This design was run with modified .lib files in place of the original ASAP7 PDK's. Gate delays, capacitances and power were changed (see the excerpt below), so these are not the results of the original ASAP7. The PDK's .lef, .gds and wire RC files are unchanged.

--- config.mk ---
export PLATFORM = asap7
export DESIGN_NAME = tick_scheduler_flat
export DESIGN_NICKNAME = d
export VERILOG_FILES = /design/src/rtl/tick_scheduler_if.sv /design/src/rtl/tick_scheduler.sv /design/src/flat_wrapper.sv
export SDC_FILE = /design/constraint.sdc
export NUM_CORES = 1
export LEC_CHECK = 0
export ABC_AREA = 1
export ABC_CLOCK_PERIOD_IN_PS = 390
export BUFFER_PORTS_ARGS = -buffer_cell BUFx2_ASAP7_75t_R
export CORE_ASPECT_RATIO = 0.5
export CORE_MARGIN = 1
export CORE_UTILIZATION = 56
export CORNER = TC
export DETAILED_ROUTE_END_ITERATION = 8
export PLACE_DENSITY = 0.78
export SLEW_MARGIN = 20
export SYNTH_ARGS = -nofsm -noshare
export SYNTH_HDL_FRONTEND = slang
export SYNTH_SLANG_ARGS = --single-unit
export TC_NLDM_LIB_FILES = /design/modified/asap7sc7p5t_AO_RVT_TT_nldm_211120.lib /design/modified/asap7sc7p5t_INVBUF_RVT_TT_nldm_220122.lib /design/modified/asap7sc7p5t_OA_RVT_TT_nldm_211120.lib /design/modified/asap7sc7p5t_SIMPLE_RVT_TT_nldm_211120.lib /design/modified/asap7sc7p5t_SEQ_RVT_TT_nldm_220123.lib
--- constraint.sdc ---
# times in ps, capacitances in fF
create_clock -name i_clk -period 390 [get_ports i_clk]
set_input_delay 0 -clock i_clk [delete_from_list [all_inputs] [get_ports i_clk]]
set_output_delay 0 -clock i_clk [all_outputs]
set_load 1 [all_outputs]
--- src/rtl/tick_scheduler_if.sv ---
// Grant handshake between the tick scheduler and its single shared consumer.
// The scheduler (master) presents a channel index with a valid flag; the
// consumer (slave) accepts it with a one-cycle ack.
interface tick_scheduler_if #(
  parameter int CH_W = 2
);
  logic            gnt_valid;
  logic [CH_W-1:0] gnt_ch;
  logic            gnt_ack;

  modport master (output gnt_valid, output gnt_ch, input  gnt_ack);
  modport slave  (input  gnt_valid, input  gnt_ch, output gnt_ack);
endinterface

--- src/rtl/tick_scheduler.sv ---
// Periodic task scheduler. Each channel counts timebase ticks down from its
// programmed period and raises a pending flag on expiry. Pending channels are
// served one at a time through a round-robin valid/ack grant; an expiry that
// lands on a still-pending channel sets a sticky overrun flag.
module tick_scheduler #(
  parameter int NUM_CH = 4,
  parameter int CNT_W  = 16,
  parameter int CH_W   = 2
) (
  input  logic                    i_clk,
  input  logic                    i_rst,
  input  logic                    i_tick,
  input  logic [NUM_CH-1:0]       i_en,
  input  logic [NUM_CH*CNT_W-1:0] i_period,
  input  logic [NUM_CH-1:0]       i_ovr_clr,
  output logic [NUM_CH-1:0]       o_pend,
  output logic [NUM_CH-1:0]       o_ovr,
  tick_scheduler_if.master        io_gnt
);

  typedef enum logic {S_IDLE, S_GRANT} state_t;

  state_t            r_state;
  logic [CNT_W-1:0]  r_cnt [NUM_CH];
  logic [NUM_CH-1:0] r_pend;
  logic [NUM_CH-1:0] r_ovr;
  logic              r_gnt_valid;
  logic [CH_W-1:0]   r_gnt_ch;
  logic [CH_W-1:0]   r_last;

  logic [CNT_W-1:0]  w_reload [NUM_CH];
  logic [NUM_CH-1:0] w_expire;
  logic [NUM_CH-1:0] w_ack_clr;
  logic [CH_W-1:0]   w_sel;

  // Reload value (period minus one, a zero period behaving as one), expiry
  // detect and the one-hot pending clear produced by an accepted grant.
  always_comb begin
    // NOTE: every combinational output gets a default first, so no path
    // through the block leaves it unassigned and no latch is inferred.
    w_expire  = '0;
    w_ack_clr = '0;
    for (int i = 0; i < NUM_CH; i++) begin
      w_reload[i] = (i_period[i*CNT_W +: CNT_W] == '0) ? '0
                    : i_period[i*CNT_W +: CNT_W] - 1'b1;
      w_expire[i] = i_en[i] && i_tick && (r_cnt[i] == '0);
      w_ack_clr[i] = (r_state == S_GRANT) && io_gnt.gnt_ack
                     && (r_gnt_ch == CH_W'(i));
    end
  end

  // Round-robin pick: scan offsets NUM_CH down to 1 so the smallest offset
  // after the last granted channel is the one left standing.
  always_comb begin
    w_sel = '0;
    for (int k = NUM_CH; k >= 1; k--) begin
      if (r_pend[(int'(r_last) + k) % NUM_CH])
        w_sel = CH_W'((int'(r_last) + k) % NUM_CH);
    end
  end

  // Per-channel countdown, pending and sticky overrun flags.
  always_ff @(posedge i_clk) begin
    if (i_rst) begin
      // NOTE: the counters form a small register array but each one has an
      // architectural reset value, so they are cleared here, unlike a RAM.
      for (int i = 0; i < NUM_CH; i++) r_cnt[i] <= '0;
      r_pend <= '0;
      r_ovr  <= '0;
    end else begin
      for (int i = 0; i < NUM_CH; i++) begin
        // NOTE: state is assigned non-blocking so every reader in this
        // clock sees the pre-edge value, independent of statement order.
        if (!i_en[i]) begin
          // A disabled channel stays armed with the current period.
          r_cnt[i]  <= w_reload[i];
          r_pend[i] <= 1'b0;
        end else if (w_expire[i]) begin
          // Expiry wins over a same-cycle ack, so the request is not lost.
          r_cnt[i]  <= w_reload[i];
          r_pend[i] <= 1'b1;
        end else begin
          if (i_tick)       r_cnt[i]  <= r_cnt[i] - 1'b1;
          if (w_ack_clr[i]) r_pend[i] <= 1'b0;
        end

        // Set has priority over the software clear.
        if (w_expire[i] && r_pend[i] && !w_ack_clr[i]) r_ovr[i] <= 1'b1;
        else if (i_ovr_clr[i])                         r_ovr[i] <= 1'b0;
      end
    end
  end

  // Grant FSM with registered valid/channel; a grant is held until acked.
  always_ff @(posedge i_clk) begin
    if (i_rst) begin
      r_state     <= S_IDLE;
      r_gnt_valid <= 1'b0;
      r_gnt_ch    <= '0;
      r_last      <= CH_W'(NUM_CH - 1);
    end else begin
      case (r_state)
        S_IDLE: begin
          if (r_pend != '0) begin
            r_gnt_ch    <= w_sel;
            r_gnt_valid <= 1'b1;
            r_state     <= S_GRANT;
          end
        end
        S_GRANT: begin
          if (io_gnt.gnt_ack) begin
            r_last      <= r_gnt_ch;
            r_gnt_valid <= 1'b0;
            r_state     <= S_IDLE;
          end
        end
        default: begin
          r_gnt_valid <= 1'b0;
          r_state     <= S_IDLE;
        end
      endcase
    end
  end

  assign io_gnt.gnt_valid = r_gnt_valid;
  assign io_gnt.gnt_ch    = r_gnt_ch;
  assign o_pend           = r_pend;
  assign o_ovr            = r_ovr;

endmodule

--- src/flat_wrapper.sv ---
// flat-port wrapper written by rule: the top's interface ports become plain ports
module tick_scheduler_flat 
#(
  parameter int NUM_CH = 4,
  parameter int CNT_W  = 16,
  parameter int CH_W   = 2
)
  (i_clk, i_rst, i_tick, i_en, i_period, i_ovr_clr, o_pend, o_ovr, io_gnt_gnt_valid, io_gnt_gnt_ch, io_gnt_gnt_ack);
  tick_scheduler_if #(.CH_W(CH_W)) io_gnt_i ();
  input  logic i_clk;
  input  logic i_rst;
  input  logic i_tick;
  input  logic [NUM_CH-1:0] i_en;
  input  logic [NUM_CH*CNT_W-1:0] i_period;
  input  logic [NUM_CH-1:0] i_ovr_clr;
  output logic [NUM_CH-1:0] o_pend;
  output logic [NUM_CH-1:0] o_ovr;
  output wire logic [$bits(io_gnt_i.gnt_valid)-1:0] io_gnt_gnt_valid;
  output wire logic [$bits(io_gnt_i.gnt_ch)-1:0] io_gnt_gnt_ch;
  input wire logic [$bits(io_gnt_i.gnt_ack)-1:0] io_gnt_gnt_ack;
  assign io_gnt_gnt_valid = io_gnt_i.gnt_valid;
  assign io_gnt_gnt_ch = io_gnt_i.gnt_ch;
  assign io_gnt_i.gnt_ack = io_gnt_gnt_ack;
  tick_scheduler #(.NUM_CH(NUM_CH), .CNT_W(CNT_W), .CH_W(CH_W)) u_core (.i_clk(i_clk), .i_rst(i_rst), .i_tick(i_tick), .i_en(i_en), .i_period(i_period), .i_ovr_clr(i_ovr_clr), .o_pend(o_pend), .o_ovr(o_ovr), .io_gnt(io_gnt_i));
endmodule
--- asap7_excerpts/config.mk ---
# Excerpt of asap7/config.mk
# A value set with ?= is a default, which the design's own settings replace.
export DONT_USE_CELLS          = *x1p*_ASAP7* *xp*_ASAP7*
export DONT_USE_CELLS          += SDF* ICG*
export IO_PLACER_H             ?= M4
export IO_PLACER_V             ?= M5
export PLACE_DENSITY ?= 0.60
export MIN_ROUTING_LAYER       ?= M2
export MIN_CLK_ROUTING_LAYER   ?= M4
export MAX_ROUTING_LAYER       ?= M7
--- asap7_excerpts/tech.lef ---
# Excerpt of asap7/lef/asap7_tech_1x_201209.lef
LAYER M1
  TYPE ROUTING ;
  DIRECTION VERTICAL ;
  PITCH 0.036 ;
  WIDTH 0.018 ;
END M1
LAYER M2
  TYPE ROUTING ;
  DIRECTION HORIZONTAL ;
  WIDTH 0.018 ;
  PITCH 0.045 0.036 ;
END M2
LAYER M3
  TYPE ROUTING ;
  DIRECTION VERTICAL ;
  PITCH 0.036 ;
  WIDTH 0.018 ;
END M3
LAYER M4
  TYPE ROUTING ;
  DIRECTION HORIZONTAL ;
  PITCH 0.048 ;
  WIDTH 0.024 ;
END M4
LAYER M5
  TYPE ROUTING ;
  DIRECTION VERTICAL ;
  PITCH 0.048 ;
  WIDTH 0.024 ;
END M5
LAYER M6
  TYPE ROUTING ;
  DIRECTION HORIZONTAL ;
  PITCH 0.064 ;
  WIDTH 0.032 ;
END M6
LAYER M7
  TYPE ROUTING ;
  DIRECTION VERTICAL ;
  PITCH 0.064 ;
  WIDTH 0.032 ;
  TYPE ROUTING ;
  DIRECTION VERTICAL ;
END M7
# Excerpt of asap7/lef/asap7sc7p5t_28_R_1x_220121a.lef
SITE asap7sc7p5t
  CLASS CORE ;
  SIZE 0.054 BY 0.270 ;
END asap7sc7p5t
--- asap7_excerpts/setRC.tcl ---
# Excerpt of asap7/setRC.tcl
# Resistance in kohm and capacitance in fF, per um of wire. Final timing uses extracted values instead.
set_layer_rc -layer M2 -resistance 4.62311E-02 -capacitance 1.84542E-01
set_layer_rc -layer M3 -resistance 3.63251E-02 -capacitance 1.53955E-01
set_layer_rc -layer M4 -resistance 2.03083E-02 -capacitance 1.89434E-01
set_layer_rc -layer M5 -resistance 1.93005E-02 -capacitance 1.71593E-01
set_layer_rc -layer M6 -resistance 1.18619E-02 -capacitance 1.76146E-01
set_layer_rc -layer M7 -resistance 1.25311E-02 -capacitance 1.47030E-01
set_wire_rc -signal -resistance 3.23151E-02 -capacitance 1.73323E-01
set_wire_rc -clock -resistance 5.13971E-02 -capacitance 1.44549E-01
--- asap7_excerpts/modified/cells.lib ---
/* Modified .lib (not the original ASAP7 values) */
/* Excerpt of the modified library that the flow read. Cells: for some kinds of gate, the type with
   the most instances after synthesis (run 1). It also covers part of the worst setup path after
   layout (run 1). Delay tables are given for some arcs of that path, cut to the rows and columns
   near its slews and loads. Further tables are examples, with their first few index points only.
   All files have the units and conditions of the first. Other cells, attributes and tables are
   omitted. */
/* /design/modified/asap7sc7p5t_AO_RVT_TT_nldm_211120.lib (modified) */
library (asap7sc7p5t_AO_RVT_TT_nldm_211120) {
  delay_model : table_lookup;
  capacitive_load_unit (1,ff);
  leakage_power_unit : "1pW";
  time_unit : "1ps";
  voltage_unit : "1V";
  nom_voltage : 0.7;
  lu_table_template (delay_template_7x7_x1) {
    variable_1 : input_net_transition;
    variable_2 : total_output_net_capacitance;
  }
  cell (AO21x1_ASAP7_75t_R) {
    area : 0.08748;
    leakage_power () {
      value : 60.6665;
    }
    pin (Y) {
      direction : output;
      function : "(A1 * A2) + (B)";
    }
    pin (A1) {
      direction : input;
      capacitance : 0.505983;
      rise_capacitance : 0.505983;
      fall_capacitance : 0.498206;
    }
    pin (A2) {
      direction : input;
      capacitance : 0.518718;
      rise_capacitance : 0.518718;
      fall_capacitance : 0.518345;
    }
    pin (B) {
      direction : input;
      capacitance : 0.519371;
      rise_capacitance : 0.513704;
      fall_capacitance : 0.519371;
    }
  }
  cell (AOI21x1_ASAP7_75t_R) {
    area : 0.11664;
    pin (Y) {
      direction : output;
      function : "(!A1 * !B) + (!A2 * !B)";
      timing () {
        related_pin : "A2";
        timing_sense : negative_unate;
        timing_type : combinational;
        cell_fall (delay_template_7x7_x1) {
          index_1 ("20, 40, 80, 160");
          index_2 ("0.72, 1.44, 2.88");
          values ( \
            "8.00438, 9.75382, 12.9216", \
            "10.133, 12.249, 15.9379", \
            "12.9722, 15.7609, 20.387", \
            "16.4843, 20.2963, 26.5099" \
          );
        }
      }
    }
    pin (A1) {
      direction : input;
      capacitance : 1.01239;
      rise_capacitance : 0.999935;
      fall_capacitance : 1.01239;
    }
    pin (A2) {
      direction : input;
      capacitance : 0.876593;
      rise_capacitance : 0.876593;
      fall_capacitance : 0.875843;
    }
    pin (B) {
      direction : input;
      capacitance : 1.03228;
      rise_capacitance : 1.03228;
      fall_capacitance : 1.03048;
    }
  }
}
/* /design/modified/asap7sc7p5t_INVBUF_RVT_TT_nldm_220122.lib (modified) */
library (asap7sc7p5t_INVBUF_RVT_TT_nldm_211120) {
  lu_table_template (delay_template_7x7_x1) {
    variable_1 : input_net_transition;
    variable_2 : total_output_net_capacitance;
  }
  cell (BUFx2_ASAP7_75t_R) {
    area : 0.0729;
    leakage_power () {
      value : 58.6632;
    }
    pin (Y) {
      direction : output;
      function : "A";
      timing () {
        related_pin : "A";
        timing_sense : positive_unate;
        timing_type : combinational;
        cell_rise (delay_template_7x7_x1) {
          index_1 ("20, 40");
          index_2 ("1.44, 2.88");
          values ( \
            "21.3194, 24.4944", \
            "26.5239, 29.7984" \
          );
        }
      }
    }
    pin (A) {
      direction : input;
      capacitance : 0.619764;
      rise_capacitance : 0.619764;
      fall_capacitance : 0.619707;
    }
  }
  cell (INVx1_ASAP7_75t_R) {
    area : 0.04374;
    leakage_power () {
      value : 19.9519;
    }
    pin (Y) {
      direction : output;
      function : "!A";
      timing () {
        related_pin : "A";
        timing_sense : negative_unate;
        timing_type : combinational;
        cell_rise (delay_template_7x7_x1) {
          index_1 ("10, 20, 40");
          index_2 ("0.72, 1.44, 2.88");
          values ( \
            "10.4392, 13.9391, 20.7755", \
            "13.9118, 18.3223, 25.3975", \
            "18.8279, 24.8383, 33.8833" \
          );
        }
      }
    }
    pin (A) {
      direction : input;
      capacitance : 0.576533;
      rise_capacitance : 0.576533;
      fall_capacitance : 0.576272;
    }
  }
}
/* /design/modified/asap7sc7p5t_OA_RVT_TT_nldm_211120.lib (modified) */
library (asap7sc7p5t_OA_RVT_TT_nldm_211120) {
  lu_table_template (delay_template_7x7_x1) {
    variable_1 : input_net_transition;
    variable_2 : total_output_net_capacitance;
  }
  power_lut_template (power_template_7x7_x1) {
    variable_1 : input_transition_time;
    variable_2 : total_output_net_capacitance;
  }
  cell (OAI21x1_ASAP7_75t_R) {
    area : 0.11664;
    leakage_power () {
      value : 79.8484;
    }
    pin (Y) {
      direction : output;
      function : "(!A1 * !A2) + (!B)";
      timing () {
        related_pin : "A2";
        timing_sense : negative_unate;
        timing_type : combinational;
        cell_rise (delay_template_7x7_x1) {
          index_1 ("10, 20, 40");
          index_2 ("0.72, 1.44");
          values ( \
            "10.9894, 13.6628", \
            "13.3088, 16.1762", \
            "16.7046, 20.1272" \
          );
        }
      }
      internal_power () {
        related_pin : "B";
        when : "(!A1 * A2)";
        rise_power (power_template_7x7_x1) {
          index_1 ("5, 10, 20");
          index_2 ("0.72, 1.44, 2.88");
          values ( \
            "0.489623, 0.494882, 0.503332", \
            "0.475361, 0.484885, 0.488347", \
            "0.469164, 0.471947, 0.482927" \
          );
        }
      }
    }
    pin (A1) {
      direction : input;
      capacitance : 1.02341;
      rise_capacitance : 1.02341;
      fall_capacitance : 1.00929;
    }
    pin (A2) {
      direction : input;
      capacitance : 0.876297;
      rise_capacitance : 0.876297;
      fall_capacitance : 0.876228;
    }
    pin (B) {
      direction : input;
      capacitance : 1.15063;
      rise_capacitance : 1.14867;
      fall_capacitance : 1.15063;
    }
  }
}
/* /design/modified/asap7sc7p5t_SIMPLE_RVT_TT_nldm_211120.lib (modified) */
library (asap7sc7p5t_SIMPLE_RVT_TT_nldm_211120) {
  lu_table_template (delay_template_7x7_x1) {
    variable_1 : input_net_transition;
    variable_2 : total_output_net_capacitance;
  }
  power_lut_template (power_template_7x7_x1) {
    variable_1 : input_transition_time;
    variable_2 : total_output_net_capacitance;
  }
  cell (AND2x2_ASAP7_75t_R) {
    area : 0.08748;
    leakage_power () {
      value : 89.8716;
    }
    pin (Y) {
      direction : output;
      function : "(A * B)";
      timing () {
        related_pin : "A";
        timing_sense : positive_unate;
        timing_type : combinational;
        cell_rise (delay_template_7x7_x1) {
          index_1 ("5, 10");
          index_2 ("1.44, 2.88, 5.76");
          values ( \
            "23.5459, 27.8878, 35.4313", \
            "25.0136, 29.3424, 36.915" \
          );
        }
      }
    }
    pin (A) {
      direction : input;
      capacitance : 0.449493;
      rise_capacitance : 0.449493;
      fall_capacitance : 0.437196;
    }
    pin (B) {
      direction : input;
      capacitance : 0.489479;
      rise_capacitance : 0.489203;
      fall_capacitance : 0.489479;
    }
  }
  cell (NAND2x1_ASAP7_75t_R) {
    area : 0.08748;
    leakage_power () {
      value : 69.339;
    }
    pin (Y) {
      direction : output;
      function : "(!A) + (!B)";
      timing () {
        related_pin : "A";
        timing_sense : negative_unate;
        timing_type : combinational;
        cell_fall (delay_template_7x7_x1) {
          index_1 ("10, 20, 40");
          index_2 ("1.44, 2.88, 5.76, 11.52");
          values ( \
            "8.97129, 12.3886, 19.1501, 32.6699", \
            "10.7755, 14.4219, 21.2092, 34.7074", \
            "13.3735, 17.6358, 25.1555, 38.7782" \
          );
        }
      }
      internal_power () {
        related_pin : "B";
        rise_power (power_template_7x7_x1) {
          index_1 ("5, 10");
          index_2 ("0.72, 1.44");
          values ( \
            "0.254002, 0.264106", \
            "0.24401, 0.251926" \
          );
        }
      }
    }
    pin (A) {
      direction : input;
      capacitance : 0.782245;
      rise_capacitance : 0.782245;
      fall_capacitance : 0.753637;
    }
    pin (B) {
      direction : input;
      capacitance : 0.782361;
      rise_capacitance : 0.781186;
      fall_capacitance : 0.782361;
    }
  }
  cell (NOR2x1_ASAP7_75t_R) {
    area : 0.08748;
    leakage_power () {
      value : 40.2108;
    }
    pin (Y) {
      direction : output;
      function : "(!A * !B)";
      timing () {
        related_pin : "A";
        timing_sense : negative_unate;
        timing_type : combinational;
        cell_rise (delay_template_7x7_x1) {
          index_1 ("5, 10");
          index_2 ("0.72, 1.44");
          values ( \
            "12.9146, 16.8187", \
            "15.0069, 18.9418" \
          );
        }
      }
    }
    pin (A) {
      direction : input;
      capacitance : 1.17159;
      rise_capacitance : 1.12758;
      fall_capacitance : 1.17159;
    }
    pin (B) {
      direction : input;
      capacitance : 1.1901;
      rise_capacitance : 1.1901;
      fall_capacitance : 1.18721;
    }
  }
  cell (OR3x1_ASAP7_75t_R) {
    area : 0.08748;
    leakage_power () {
      value : 50.3811;
    }
    pin (Y) {
      direction : output;
      function : "(A) + (B) + (C)";
      timing () {
        related_pin : "A";
        timing_sense : positive_unate;
        timing_type : combinational;
        cell_fall (delay_template_7x7_x1) {
          index_1 ("10, 20, 40, 80");
          index_2 ("2.88, 5.76");
          values ( \
            "30.857, 39.6134", \
            "33.2832, 42.0459", \
            "38.0578, 46.7969", \
            "45.2186, 54.2843" \
          );
        }
      }
    }
    pin (A) {
      direction : input;
      capacitance : 0.585594;
      rise_capacitance : 0.585594;
      fall_capacitance : 0.583518;
    }
    pin (B) {
      direction : input;
      capacitance : 0.547531;
      rise_capacitance : 0.536326;
      fall_capacitance : 0.547531;
    }
    pin (C) {
      direction : input;
      capacitance : 0.547815;
      rise_capacitance : 0.535563;
      fall_capacitance : 0.547815;
    }
  }
  cell (XOR2x2_ASAP7_75t_R) {
    area : 0.16038;
    leakage_power () {
      value : 143.577;
    }
    pin (Y) {
      direction : output;
      function : "(A * !B) + (!A * B)";
      timing () {
        related_pin : "A";
        timing_sense : positive_unate;
        timing_type : combinational;
        when : "!B";
        cell_rise (delay_template_7x7_x1) {
          index_1 ("5, 10");
          index_2 ("1.44, 2.88, 5.76");
          values ( \
            "26.8769, 31.4351, 39.2471", \
            "28.2844, 32.8394, 40.6513" \
          );
        }
      }
    }
    pin (A) {
      direction : input;
      capacitance : 1.06817;
      rise_capacitance : 0.973411;
      fall_capacitance : 1.06817;
    }
    pin (B) {
      direction : input;
      capacitance : 1.12756;
      rise_capacitance : 1.12756;
      fall_capacitance : 1.11863;
    }
  }
}
/* /design/modified/asap7sc7p5t_SEQ_RVT_TT_nldm_220123.lib (modified) */
library (asap7sc7p5t_SEQ_RVT_TT_nldm_220123) {
  lu_table_template (delay_template_7x7) {
    variable_1 : input_net_transition;
    variable_2 : total_output_net_capacitance;
  }
  power_lut_template (passive_power_template_7x1) {
    variable_1 : input_transition_time;
  }
  cell (DFFHQNx1_ASAP7_75t_R) {
    area : 0.2916;
    leakage_power () {
      value : 114.868;
    }
    pin (QN) {
      direction : output;
      function : "IQN";
      timing () {
        related_pin : "CLK";
        timing_sense : non_unate;
        timing_type : rising_edge;
        cell_rise (delay_template_7x7) {
          index_1 ("10, 20, 40");
          index_2 ("2.88, 5.76");
          values ( \
            "49.1422, 59.7869", \
            "51.7493, 62.3948", \
            "56.0762, 66.7183" \
          );
        }
      }
    }
    pin (CLK) {
      direction : input;
      capacitance : 0.52221;
      rise_capacitance : 0.521914;
      fall_capacitance : 0.52221;
      internal_power () {
        when : "(!D * !QN)";
        fall_power (passive_power_template_7x1) {
          index_1 ("5, 10");
          values ( \
            "0.585314, 0.581813" \
          );
        }
      }
    }
    pin (D) {
      direction : input;
      capacitance : 0.614704;
      rise_capacitance : 0.614704;
      fall_capacitance : 0.611277;
    }
    ff (IQN,IQNN) {
      clocked_on : "CLK";
      next_state : "!D";
    }
  }
}
# results with the modified .lib
Word level (Yosys, flattened, before mapping)
Memories as Yosys holds them, arrays and structs flattened.
Index checks and enable logic that the tools add are counted.

word-level totals
  logic and storage cells = 210
  memory bits (writable) = 64
  flip-flop bits (word level) = 14
  bits of input ports = 76
  memories = 1
  output and inout port bits = 11

cells by class
  reduce and logical (&&, ||, !) cells = 54
  bitwise operators = 21
  $lt $le $gt $ge = 4
  mux-type cells = 101
  equality and inequality tests = 5
  add/subtract/negate cells = 12

memories
  name          depth  bits a word  read ports  clocked after Yosys merged registers in  write ports  line                  text
  u_core.r_cnt  4      16           4           0                                        4            tick_scheduler.sv:24  logic [CNT_W-1:0] r_cnt [NUM_CH];

operator list
  cell                     number
  $mux W16                 16
  $logic_not A16 Y1        8
  $sub A16 B1 Y16 const B  8
  $mux W1                  75
  $logic_and A1 B1 Y1      21
  $lt A3 B4 Y1 const B     4
  $reduce_bool A2 Y1       8
  $reduce_or A2 Y1         8
  $or A1 B1 Y1             12
  $bmux W1 S2              4
  $mux W2                  4
  $reduce_and A2 Y1        3
  $not A1 Y1               5
  $add A2 B1 Y2 const B    2
  $add A2 B2 Y2 const B    2
  $and A1 B1 Y1 const A    4
  $eq A2 B2 Y1 const B     2
  $logic_not A1 Y1         4
  $pmux W1 S2              2
  $reduce_bool A4 Y1       1
  $eq A2 B1 Y1 const B     1
  $logic_not A2 Y1         1
  $ne A2 B1 Y1 const B     1
  $ne A2 B2 Y1 const B     1

Longest topological paths before layout
Gate-level depths: netlist (run 1).

  depth in word-level cells = 10
  depth in mapped cells = 11
  depth with buffers taken out = 11

Worst setup path after synthesis (run 1)
Ideal clock, no wire load.

  path kind = reg2reg
  from = memory u_core.r_cnt[1][0] (netlist: u_core.r_cnt[0][16])
  to = memory u_core.r_cnt[1][6] (netlist: u_core.r_cnt[0][22])
  setup slack = 136.4 ps
  data required time = 385.9 ps
  data arrival time = 249.5 ps
  stages on the path, launching flop included = 10
  library setup time = 4.1 ps
  clock period less this slack = 253.6 ps
  buffers on the path = 1
  cell sequence = DFFHQNx1 NAND3x2 NOR2x2 NAND2x2 INVx2 AOI21x1 INVx4 BUFx6f OA21x2 AO21x2

RTL lines
  item             line
  start, declared  tick_scheduler.sv:24

The excerpt's cells in the synthesized netlist (run 1)
cells by type
  library cell      number  area (sq um)
  NAND2x1           141     12.335
  INVx1             137     5.992
  OR3x1             85      7.436
  AO21x1            84      7.348
  DFFHQNx1          78      22.745
  AOI21x1           71      8.281
  OAI21x1           66      7.698
  NOR2x1            52      4.549
  XOR2x2            27      4.330
  BUFx2             21      1.531
  AND2x2            6       0.525
  other types (22)  159     20.893
  all cells         927     103.664

Cell delays on the worst setup path of the routed design (run 1)
Loads are pin plus wire capacitance. Wire resistance can move a delay away from a plain table lookup.

launch
  path kind = reg2reg
  launch clock arrival = 65.3 ps

arcs
  library cell  pins     edges       input wire delay (ps)  input slew (ps)  fanout  output load (fF)  arc delay (ps)
  DFFHQNx1      CLK->QN  rise->rise  0.0                    27.4             5       3.46              55.4
  NAND2x1       A->Y     rise->fall  0.2                    34.2             5       4.33              20.2
  OR3x1         A->Y     fall->fall  0.3                    28.1             4       3.68              37.5
  INVx2         A->Y     fall->rise  0.3                    28.0             12      9.70              36.5
  NAND3x1       B->Y     rise->fall  2.8                    59.8             4       3.19              21.4
  INVx1         A->Y     fall->rise  0.4                    26.4             2       1.78              22.2
  AOI21x1       A2->Y    rise->fall  0.2                    26.9             3       2.56              13.2
  AOI21x1       B->Y     fall->rise  0.2                    19.1             14      15.22             50.6
  AOI21x1       A2->Y    rise->fall  3.3                    105.4            1       1.10              15.7
  OAI21x1       A2->Y    fall->rise  0.1                    18.4             1       0.76              13.1
  BUFx2         A->Y     rise->rise  0.1                    30.2             1       0.78              22.5

at the end point
  data arrival time = 381.4 ps
  data required time = 445.5 ps
  setup slack = 64.1 ps

# results with the modified .lib
==> metrics.cfg, run 1 <==
[power_and_ir_drop]
peakVddDrop_v = 0.00236
p_leak_uw = 0.0529
pwr_density_cell_nw_per_um2 = 6020
p_switching_uw = 250
p_total_uw = 740
power_frac_seq_pct = 38.2
p_int_uw = 490
power_frac_clock_pct = 22.5
power_frac_comb_pct = 39.4
power_switching_share_pct = 33.8

[sta]
hold_violations = 0
max_freq_mhz = 3070
finalSetupTns_ps = 0
rsz0062_at_grt = false
slew_headroom_pct = 48.8
finClkSkew_ps = 4.98
setup_viol = 0
fin_crit_ps = 326
post-route-period-util_pct = 83.6
slew_viol_final = 0
tightestPinTransition_ps = 164
setup_slack_ps = 64.1

[final_layout]
fin_cells = 1230
area_growth_pct = 18.6
final_layout_size_suffix_gt1_share_pct = 31.8
nNetsFinal = 1232
diodes = 0

[routing]
vias = 8339
first_pass_iters = 4
wl_mm = 1.98
ant_nets = 0
drc = 0
drt_iter0_markers = 160
drt-vias-per-instance = 6.78
avgRoutedWirePerCell_microns = 1.61

[synth]
async_flop_share_pct = 0
synth_xor_xnor_area_share_pct = 7.27
yosysUniqueCellTypes = 33
avgSynthCellArea_sq_um = 0.112
synth_comb_area_leader = simple AND/OR/NAND/NOR gates
synthFlopType = DFFHQNx1
synthAdderAreaFrac_pct = 0
syn-instance-count = 927
ys.warnings.count = 1
synth.ff_latch_count = 78
syn-cell-area_sq_um = 104
synthSimpleGateAreaFrac_pct = 36.2
syn_nets = 1003
synth_compound_area_share_pct = 25.5
yosysSeqAreaShare_pct = 21.9

[worst_setup_path]
regToRegSetupSlack_ps = 64
critPathArrivalTime_ps = 381
critical_path_class = register to register
end_kind = register
cp_max_fo = 14
start_kind = register
worstPathRequired_ps = 445

[place]
port_buffers = 86
hpwl_mm = 1.44
place_inst = 1054
place_congestion = 0.585
place_ws_ps = 74.8

[run]
cap_violations = 0

[floorplan]
die_w_microns = 21.2
die_area_sq_um = 247
initial_core_util_pct = 57.2
core.rowCount = 35
fp.dieH_microns = 11.6
ios = 87
coreArea_sq_um = 181

[clocking]
cts_root_buffer = BUFx4
numCtsBuffers = 9
htree_num_levels = 3
cts_tree = done
cts_buffer_depth = 2
insertion_delay_ps = 66
numClockSinks = 78
path_clk_slew_ps = 27
postCtsSetupBuffers = 0

[global_routing]
first_global_vias = 8234
grt_usage_pct = 10.2
grt_overflow_total = 0
grt_pass1_wl_mm = 3.46
grt_start_max_net_pins = 27

[worst_hold_path]
hp-class = primary input to register

[outcome]
outcome = complete, no violations

[critical path: stages (launching register included)]
cell	delay (ps)
DFFHQNx1	55
NAND2x1	20
OR3x1	37
INVx2	37
NAND3x1	21
INVx1	22
AOI21x1	13
AOI21x1	51
AOI21x1	16
OAI21x1	13
BUFx2	22
[flip-flops by register name (all words and copies together) (netlist names)]
| signal | flops |
|---|---|
| u_core.r_cnt | 64 |
| u_core.o_ovr | 4 |
| u_core.o_pend | 4 |
| u_core.io_gnt.gnt_ch | 2 |
| u_core.r_last | 2 |
| u_core.io_gnt.gnt_valid | 1 |
| u_core.r_state | 1 |
[power groups by stage]
stage	combinational [uW]	clock (uW)	sequential, uW
after floorplan	216	0	290
after global placement	250	0	292
after detailed placement	252	0	292
after CTS	290	168	282
after global routing	305	176	284
final	291	166	282
[synth_stat cells, types with 3 or more instances]
library cell	instances	area share (%)
XNOR2x2	20	3.1
OR3x1	85	7.2
NOR2x2	3	0.42
OAI21x1	66	7.4
OA211x2	3	0.34
INVx2	10	0.56
NOR2x1	52	4.4
AOI21x1	71	8.0
AO21x1	84	7.1
DFFHQNx1	78	22
BUFx2	21	1.5
OA21x2	10	0.98
AND4x1	5	0.49
OAI22x1	4	0.56
AND3x1	5	0.42
AND2x2	6	0.51
OR4x1	9	0.89
OR2x2	13	1.1
NAND3x1	49	7.6
AOI211x1	3	0.51
NAND2x1	141	12
NAND2x2	5	0.70
XOR2x2	27	4.2
INVx1	137	5.8
BUFx3	6	0.51
BUFx6f	3	0.42
[placed cells by master, fill, tap and decap left out, drive strengths merged, types with 6 or more instances in the layout]
cell type	instances
AO21	85
XNOR2	20
XOR2	27
OA21	10
NOR2	55
OR2	13
BUF	257
NAND2	146
INV	157
DFFHQN	78
OR3	86
AOI21	71
OAI21	66
NAND3	51
OR4	9
AND2	6
[cells by family after synthesis]
kind of cell | after synthesis
and+or+nand+nor | 376
buffers and inverters | 181
xor gates and xnor gates | 47
DFF | 78
AOI/OAI and AO/OA | 245
[routing by layer]
metal / GRT usage, % / vias to the layer above / wire [microns]
M7: 0 / - / 0
M6: 0 / 0 / 0
M5: 2.03 / 0 / 53
M4: 2.48 / 66 / 141
M3: 22.3 / 371 / 1010
M2: 22.3 / 4416 / 771
M1: - / 3486 / -
[final timing paths]
| kind | from | endpoint | depth (start not counted) |
|---|---|---|---|
| hold reg to reg | u_core.r_cnt[0][23]$_SDFFCE_PN0P_ | u_core.r_cnt[0][23]$_SDFFCE_PN0P_ | 1 |
| hold / removal | i_period[48] | u_core.r_cnt[0][48]$_DFFE_PP_ | 6 |
| setup reg to reg | u_core.r_cnt[0][0]$_SDFFCE_PN0P_ | u_core.r_cnt[0][10]$_SDFFCE_PN0P_ | 10 |
| setup / recovery | u_core.r_cnt[0][0]$_SDFFCE_PN0P_ | u_core.r_cnt[0][10]$_SDFFCE_PN0P_ | 10 |
[stage by stage]
stage | util, % | cell area (sq um) | hold WS, ps
after floorplan | - | 104 | 9.37
after global routing | 67.8 | 123 | 1.62
final | 67.8 | 123 | 2.29
after detailed placement | 60.5 | 110 | 25.4
after CTS | 67.7 | 123 | 0.0853
after global placement | 60.5 | 110 | 25.9
[repair_timing]
| item | CTS | global route |
|---|---|---|
| resized for setup | 0 | 0 |
| hold endpoints to repair | 73 | 1 |
| hold buffers | 159 | 1 |
[cell type report]
cell class,instances,area [sq um]
repair buffers,248,18.2
clock buffers,9,0.919
flip-flops and latches,78,22.7
inverters,151,6.90
multi-input cells,668,71.5
clock inverters,6,0.554
fillers,963,58.2
well taps,70,2.04
(Power assumes the default switching activity.)
==> inputs of run 2 (changes only) <==
--- a/config.mk
+++ b/config.mk
@@ -5,15 +5,15 @@
 export SDC_FILE = /design/constraint.sdc
 export NUM_CORES = 1
 export LEC_CHECK = 0
-export ABC_AREA = 1
-export ABC_CLOCK_PERIOD_IN_PS = 390
+export ABC_AREA = 0
+export ABC_CLOCK_PERIOD_IN_PS = 287
 export BUFFER_PORTS_ARGS = -buffer_cell BUFx2_ASAP7_75t_R
 export CORE_ASPECT_RATIO = 0.5
 export CORE_MARGIN = 1
-export CORE_UTILIZATION = 56
+export CORE_UTILIZATION = 53
 export CORNER = TC
 export DETAILED_ROUTE_END_ITERATION = 8
-export PLACE_DENSITY = 0.78
+export PLACE_DENSITY = 0.79
 export SLEW_MARGIN = 20
 export SYNTH_ARGS = -nofsm -noshare
 export SYNTH_HDL_FRONTEND = slang
==> constraint.sdc (replaced) <==
# times in ps, capacitances in fF
create_clock -name i_clk -period 287 [get_ports i_clk]
set_input_delay 0 -clock i_clk [delete_from_list [all_inputs] [get_ports i_clk]]
set_output_delay 0 -clock i_clk [all_outputs]
set_load 1 [all_outputs]
# results with the modified .lib
==> run 2 against run 1 <==
Against the previous run:
- the run now ends with negative setup slack unresolved
- die area down 17%
- routed wire length is 8.3% lower
- core utilization up 4.8 points
- fmax is 9.8% higher
- global-route usage up 0.82 points
- synthesized area is 24% lower
- count of clock-buffer cells in the layout unchanged
- first-iteration DRC count rose by 4.4%
- clock power grew 40%
- power is 35% higher
- hold slack gained 0.40 ps
- largest cell class unchanged
==> metrics.cfg, run 2 <==
[outcome]
outcome = finished, violations left
failed_checks = negative setup slack

[sta]
whs_ps = 2.68  ; +0.397 ps
finClkSkew_ps = 4.79  ; -0.185 ps
hold_violations = 0  ; unchanged
slew_headroom_pct = 64.0  ; +15 points
max_freq_mhz = 3370  ; +9.8%
post-route-period-util_pct = 103  ; +20 points
tightestPinTransition_ps = 115  ; -48.7 ps
fin_crit_ps = 297  ; -29.0 ps
setup_slack_ps = -9.90  ; -74.0 ps
rsz0062_at_grt = true
setup_viol = 7  ; +7
finalSetupTns_ps = -39.4  ; -39.4 ps
slew_viol_final = 0  ; unchanged

[clocking]
insertion_delay_ps = 65  ; about the same
cts_buffer_depth = 2  ; unchanged
numCtsBuffers = 9  ; unchanged
cts_root_buffer = BUFx4
cts_tree = done
numClockSinks = 78  ; unchanged
path_clk_slew_ps = 30  ; +2 ps
htree_num_levels = 3  ; unchanged

[routing]
wl_mm = 1.82  ; -8.3%
drc = 0  ; unchanged
avgRoutedWirePerCell_microns = 1.83  ; +14%
drt_iter0_markers = 167  ; +4.4%
vias = 7304  ; -12%
first_pass_iters = 4  ; unchanged
ant_nets = 0  ; unchanged
drt-vias-per-instance = 7.36  ; +8.5%

[power_and_ir_drop]
p_int_uw = 700  ; +43%
peakVddDrop_v = 0.00429  ; +82%
pwr_density_cell_nw_per_um2 = 9570  ; +59%
p_switching_uw = 302  ; +21%
p_leak_uw = 0.0463  ; -13%
power_frac_clock_pct = 23.3  ; +0.8 points
power_switching_share_pct = 30.1  ; -3.7 points
power_frac_comb_pct = 37.7  ; -1.7 points
power_frac_seq_pct = 39.0  ; +0.8 points

[global_routing]
grt_usage_pct = 11.0  ; +0.82 points
first_global_vias = 7082  ; -14%
grt_pass1_wl_mm = 3.00  ; -13%
grt_overflow_total = 0  ; unchanged
grt_start_max_net_pins = 27  ; unchanged

[synth]
synth.ff_latch_count = 78  ; unchanged
syn-instance-count = 636  ; -31%
synth.area.top_cells = DFFHQNx1, XNOR2x2, AO21x1, OAI21x1, AND3x1
yosysTopAreaCell = DFFHQNx1
yosysSeqAreaShare_pct = 28.7  ; +6.8 points
avgSynthCellArea_sq_um = 0.125  ; +11%
syn_nets = 712  ; -29%
synthFlopType = DFFHQNx1
synth.top_cell.area_share_pct = 28.7  ; +6.8 points
syn-cell-area_sq_um = 79.2  ; -24%
ys.warnings.count = 1  ; unchanged
yosysUniqueCellTypes = 33  ; unchanged
yosysMostFrequentCell = DFFHQNx1
async_flop_share_pct = 0  ; unchanged
synth_common_cells = DFFHQNx1, INVx1, AO21x1, XNOR2x2, AND3x1

[worst_setup_path]
critPathArrivalTime_ps = 363  ; -18 ps
worstPathRequired_ps = 353  ; -92 ps
critical_path_class = register to register
end_kind = register
regToRegSetupSlack_ps = -10  ; -74 ps
start_kind = register
cp_max_fo = 5  ; -9

[floorplan]
coreArea_sq_um = 144  ; -20%
die_w_microns = 19.3  ; -9.2%
core.rowCount = 31  ; -11%
die_area_sq_um = 205  ; -17%
initial_core_util_pct = 54.9  ; -2.3 points
ios = 87  ; unchanged
fp.dieH_microns = 10.6  ; -8.4%

[place]
port_buffers = 86  ; unchanged
place_ws_ps = -6.03  ; -80.8 ps
place_congestion = 0.563  ; -3.7%
hpwl_mm = 1.27  ; -12%
dpl_cell_area_sq_um = 90.3  ; -18%

[final_layout]
final_layout_size_suffix_gt1_share_pct = 48.3  ; +17 points
final_cell_mix = BUFx2, DFFHQNx1, INVx1
nNetsFinal = 1002  ; -19%
area_growth_pct = 32.1
stdcell_area_sq_um = 105  ; -15%
largest_reg_flops = 64  ; unchanged
diodes = 0  ; unchanged
largest-register = u_core.r_cnt
final_common_cell = BUFx2

[run]
cap_violations = 0  ; unchanged

[worst_hold_path]
hp-class = primary input to register

[run 2: cell type report]
class | count | area [sq um]
Multi-Input combinational cell | 467 | 52.4
Fill cell | 682 | 39.5
Timing Repair Buffer | 302 | 22.9
Sequential cell | 78 | 22.7
Inverter | 68 | 2.97
Tap cell | 62 | 1.81
Clock buffer | 9 | 0.919
Clock inverter | 7 | 0.889
[run 2: worst max-delay path: stages, from the launching register on]
cell and delay, ps:
DFFHQNx1 49, AND5x2 55, AND4x2 53, AND5x2 50
NOR2x2 28, BUFx3 25, AO32x1 20, AO21x1 16
[run 2: layer usage]
layer,vias up,wire (microns),global-route usage [%]
M1,2907,-,-
M2,3872,658,23.1
M3,444,937,24.3
M4,81,151,2.88
M5,0,68,2.82
M6,0,0,0
M7,-,0,0
[run 2: kinds of logic after synthesis]
group                  count (synthesis)  synth area share (%)
XOR/XNOR                              49                  9.92
flip-flops                            78                  28.7
buffers and inverters                 91                  5.93
AND/OR/NAND/NOR                      205                  24.8
AO/OA/AOI/OAI                        213                  30.6
[run 2: final timing paths]
path | start | endpoint | cells past startpoint
worst max-delay path | u_core.r_cnt[0][35]$_SDFFCE_PN0P_ | u_core.r_cnt[0][33]$_SDFFCE_PN0P_ | 7
worst min-delay path | i_period[55] | u_core.r_cnt[0][55]$_DFFE_PP_ | 4
worst max register to register | u_core.r_cnt[0][35]$_SDFFCE_PN0P_ | u_core.r_cnt[0][33]$_SDFFCE_PN0P_ | 7
worst min register to register | u_core.r_state$_SDFF_PP0_ | u_core.r_state$_SDFF_PP0_ | 1
[run 2: what timing repair did]
item | in CTS | in global routing
pin swaps | 2 | 8
endpoints found under the setup margin | 5 | 19
resized for setup | 0 | 4
hold buffers | 161 | 2
endpoints found under the hold margin | 73 | 2
setup buffers | 4 | 3
[run 2: per-stage QoR]
stage | cells | power [uW] | utilization (%)
final | 993 | 1000 | 72.6
after global routing | 993 | 1030 | 72.6
after CTS | 989 | 996 | 72.3
after detailed placement | 808 | 718 | 62.6
after global placement | 808 | 715 | 62.6
after floorplan | 636 | 625 | -
[run 2: power groups by stage]
stage / Sequential (uW) / Clock (uW) / Combinational (uW)
global route: 393 / 244 / 391
detailed placement: 404 / 0 / 314
CTS: 391 / 235 / 371
global placement: 404 / 0 / 311
floorplan: 408 / 0 / 217
finish: 391 / 233 / 377
==> inputs of run 3 (changes only) <==
--- a/config.mk
+++ b/config.mk
@@ -10,10 +10,10 @@
 export BUFFER_PORTS_ARGS = -buffer_cell BUFx2_ASAP7_75t_R
 export CORE_ASPECT_RATIO = 0.5
 export CORE_MARGIN = 1
-export CORE_UTILIZATION = 53
+export CORE_UTILIZATION = 25
 export CORNER = TC
+export CTS_BUF_LIST = BUFx8_ASAP7_75t_R
 export DETAILED_ROUTE_END_ITERATION = 8
-export PLACE_DENSITY = 0.79
 export SLEW_MARGIN = 20
 export SYNTH_ARGS = -nofsm -noshare
 export SYNTH_HDL_FRONTEND = slang
# results with the modified .lib
==> run 3 against run 2 <==
Against the previous run:
- the run still ends with negative setup slack unresolved
- worst setup slack better by 6.3 ps
- core utilization is 40 points lower
- power is 3.3% higher
- sequential share of layout area is 0.78 points higher
- sequential power hardly changed
- flip-flop and latch count stayed put
- via count is 7.3% lower
- die area is 93% higher
- register-to-register slack better by 6 ps
- clock skew is 1.5 ps lower
==> metrics.cfg, run 3 (synthesis gave the netlist of run 2 again) <==
[routing]
drt_iter0_markers = 206  ; +23%
vias = 6772  ; -7.3%
ant_nets = 0  ; unchanged
avgRoutedWirePerCell_microns = 1.89  ; +3.3%
drc = 0  ; unchanged
first_pass_iters = 4  ; unchanged
drt-vias-per-instance = 6.97  ; -5.2%
wl_mm = 1.84  ; +1.0%

[clocking]
cts_root_buffer = BUFx8
numCtsBuffers = 9  ; unchanged
path_clk_slew_ps = 17  ; -13 ps
numClockSinks = 78  ; unchanged
htree_num_levels = 3  ; unchanged
cts_tree = done
cts_buffer_depth = 2  ; unchanged
insertion_delay_ps = 54  ; -11 ps

[place]
place_ws_ps = -8.84  ; -2.81 ps
port_buffers = 86  ; unchanged
place_congestion = 0.555  ; -1.5%
dpl_cell_area_sq_um = 91.9  ; +1.7%
hpwl_mm = 1.38  ; +8.8%

[power_and_ir_drop]
peakVddDrop_v = 0.00347  ; -19%
pwr_density_cell_nw_per_um2 = 10200  ; +7.0%
p_total_uw = 1040  ; +3.3%
p_leak_uw = 0.0443  ; -4.4%

[global_routing]
first_global_vias = 6544  ; -7.6%
grt_start_max_net_pins = 27  ; unchanged
grt_usage_pct = 5.60  ; -5.4 points
grt_pass1_wl_mm = 2.93  ; -2.3%
grt_overflow_total = 0  ; unchanged

[floorplan]
fp.dieH_microns = 14.6  ; +37%
core.rowCount = 46  ; +48%
coreArea_sq_um = 312  ; +120%
initial_core_util_pct = 25.4  ; -30 points
ios = 87  ; unchanged
die_area_sq_um = 396  ; +93%
die_w_microns = 27.2  ; +41%

[final_layout]
fillers = 1402  ; +110%
largest_reg_flops = 64  ; unchanged
stdcell_area_sq_um = 101  ; -3.5%
final_common_cell = BUFx2
area_growth_pct = 27.6
nNetsFinal = 927  ; -7.5%
diodes = 0  ; unchanged
largest-register = u_core.r_cnt
final_core_util_pct = 32.4  ; -40 points
final_cell_mix = BUFx2, DFFHQNx1, INVx1
final_layout_size_suffix_gt1_share_pct = 43.7  ; -4.6 points

[outcome]
outcome = finished, violations left
failed_checks = negative setup slack

[worst_setup_path]
regToRegSetupSlack_ps = -4  ; +6 ps
reg2reg_from = u_core.r_cnt[0][35]$_SDFFCE_PN0P_
end_kind = register
r2r_cells = 6  ; -1
critPathSlowestCell = AND5x2
cp.depth = 6  ; -1
worstPathRequired_ps = 337  ; -16 ps
crit_family = simple AND/OR/NAND/NOR gates
max_stage_delay_ps = 54  ; about the same
crit_path_end = u_core.r_cnt[0][43]$_SDFFCE_PN0P_
critical_path_class = register to register
critPathLaunch = u_core.r_cnt[0][35]$_SDFFCE_PN0P_
cp_max_fo = 7  ; +2
start_kind = register
cp.buffers_inverters = 0  ; -1
critPathArrivalTime_ps = 341  ; -22 ps
reg2reg_to = u_core.r_cnt[0][43]$_SDFFCE_PN0P_
cpMostUsedCell = AND5x2
path_cells = AND5x2 -> AND4x2 -> AND5x2 -> NOR2x2 -> AND4x1 -> AO221x2

[worst_hold_path]
hp-class = primary input to register

[run]
cap_violations = 0  ; unchanged

[sta]
tightestPinTransition_ps = 120  ; +4.81 ps
max_freq_mhz = 3440  ; +2.2%
setup_slack_ps = -3.61  ; +6.29 ps
post-route-period-util_pct = 101  ; -2.2 points
hold_violations = 0  ; unchanged
rsz0062_at_grt = true
slew_viol_final = 0  ; unchanged
fin_crit_ps = 291  ; -6.29 ps
finalSetupTns_ps = -7.17  ; +32.3 ps
finClkSkew_ps = 3.31  ; -1.48 ps
slew_headroom_pct = 62.5  ; -1.5 points
setup_viol = 2  ; -5

run 3: repair_timing:
action	CTS	global route
pin swaps	3	8
endpoints found under the setup margin	14	16
setup buffers	2	5
gates resized for setup	2	3
hold buffers	86	1
endpoints found under the hold margin	47	1
run 3: final cells by class:
class	instances	area (sq um)	area share, %
multi-input cells	467	52.4	51.9
flip-flops and latches	78	22.7	22.5
repair buffers	227	17.5	17.3
well taps	116	3.38	3.35
inverters	68	2.97	2.94
clock buffers	9	1.57	1.56
clock inverters	6	0.437	0.433
run 3: how the worst min path moves through the flow:
stage | startpoint | to | cells after the start
after global routing | i_period[59] | u_core.r_cnt[0][59]$_DFFE_PP_ | 5
after detailed placement | i_ovr_clr[0] | u_core.o_ovr[0]$_SDFFE_PP0P_ | 3
after global placement | i_ovr_clr[0] | u_core.o_ovr[0]$_SDFFE_PP0P_ | 3
after floorplan | i_en[2] | u_core.o_pend[2]$_SDFFE_PP0P_ | 1
after CTS | i_period[20] | u_core.r_cnt[0][20]$_SDFFCE_PN0P_ | 4
final | i_period[59] | u_core.r_cnt[0][59]$_DFFE_PP_ | 5
run 3: report_power, final:
group          total (uW)  switching, uW  internal (uW)
clock                 292            129            162
sequential            393           25.0            368
combinational         350            134            216
total                1040            289            747
run 3: worst min-delay path, cell delays in order:
cell and delay, ps:
BUFx2 14, BUFx2 18, NAND2x1 11, AOI21x1 7
AO221x1 16
run 3: per-layer routing:
metal / wire (microns) / track usage (%)
M7: 0 / 0
M6: 0 / 0
M5: 120 / 2.39
M4: 106 / 1.37
M3: 937 / 12.0
M2: 672 / 11.4
run 3: per-stage QoR:
stage,hold slack [ps],cells
finish,2.00,971
global route,0.724,971
CTS,0.209,965
detailed placement,29.1,862
global placement,29.0,862
floorplan,6.42,636
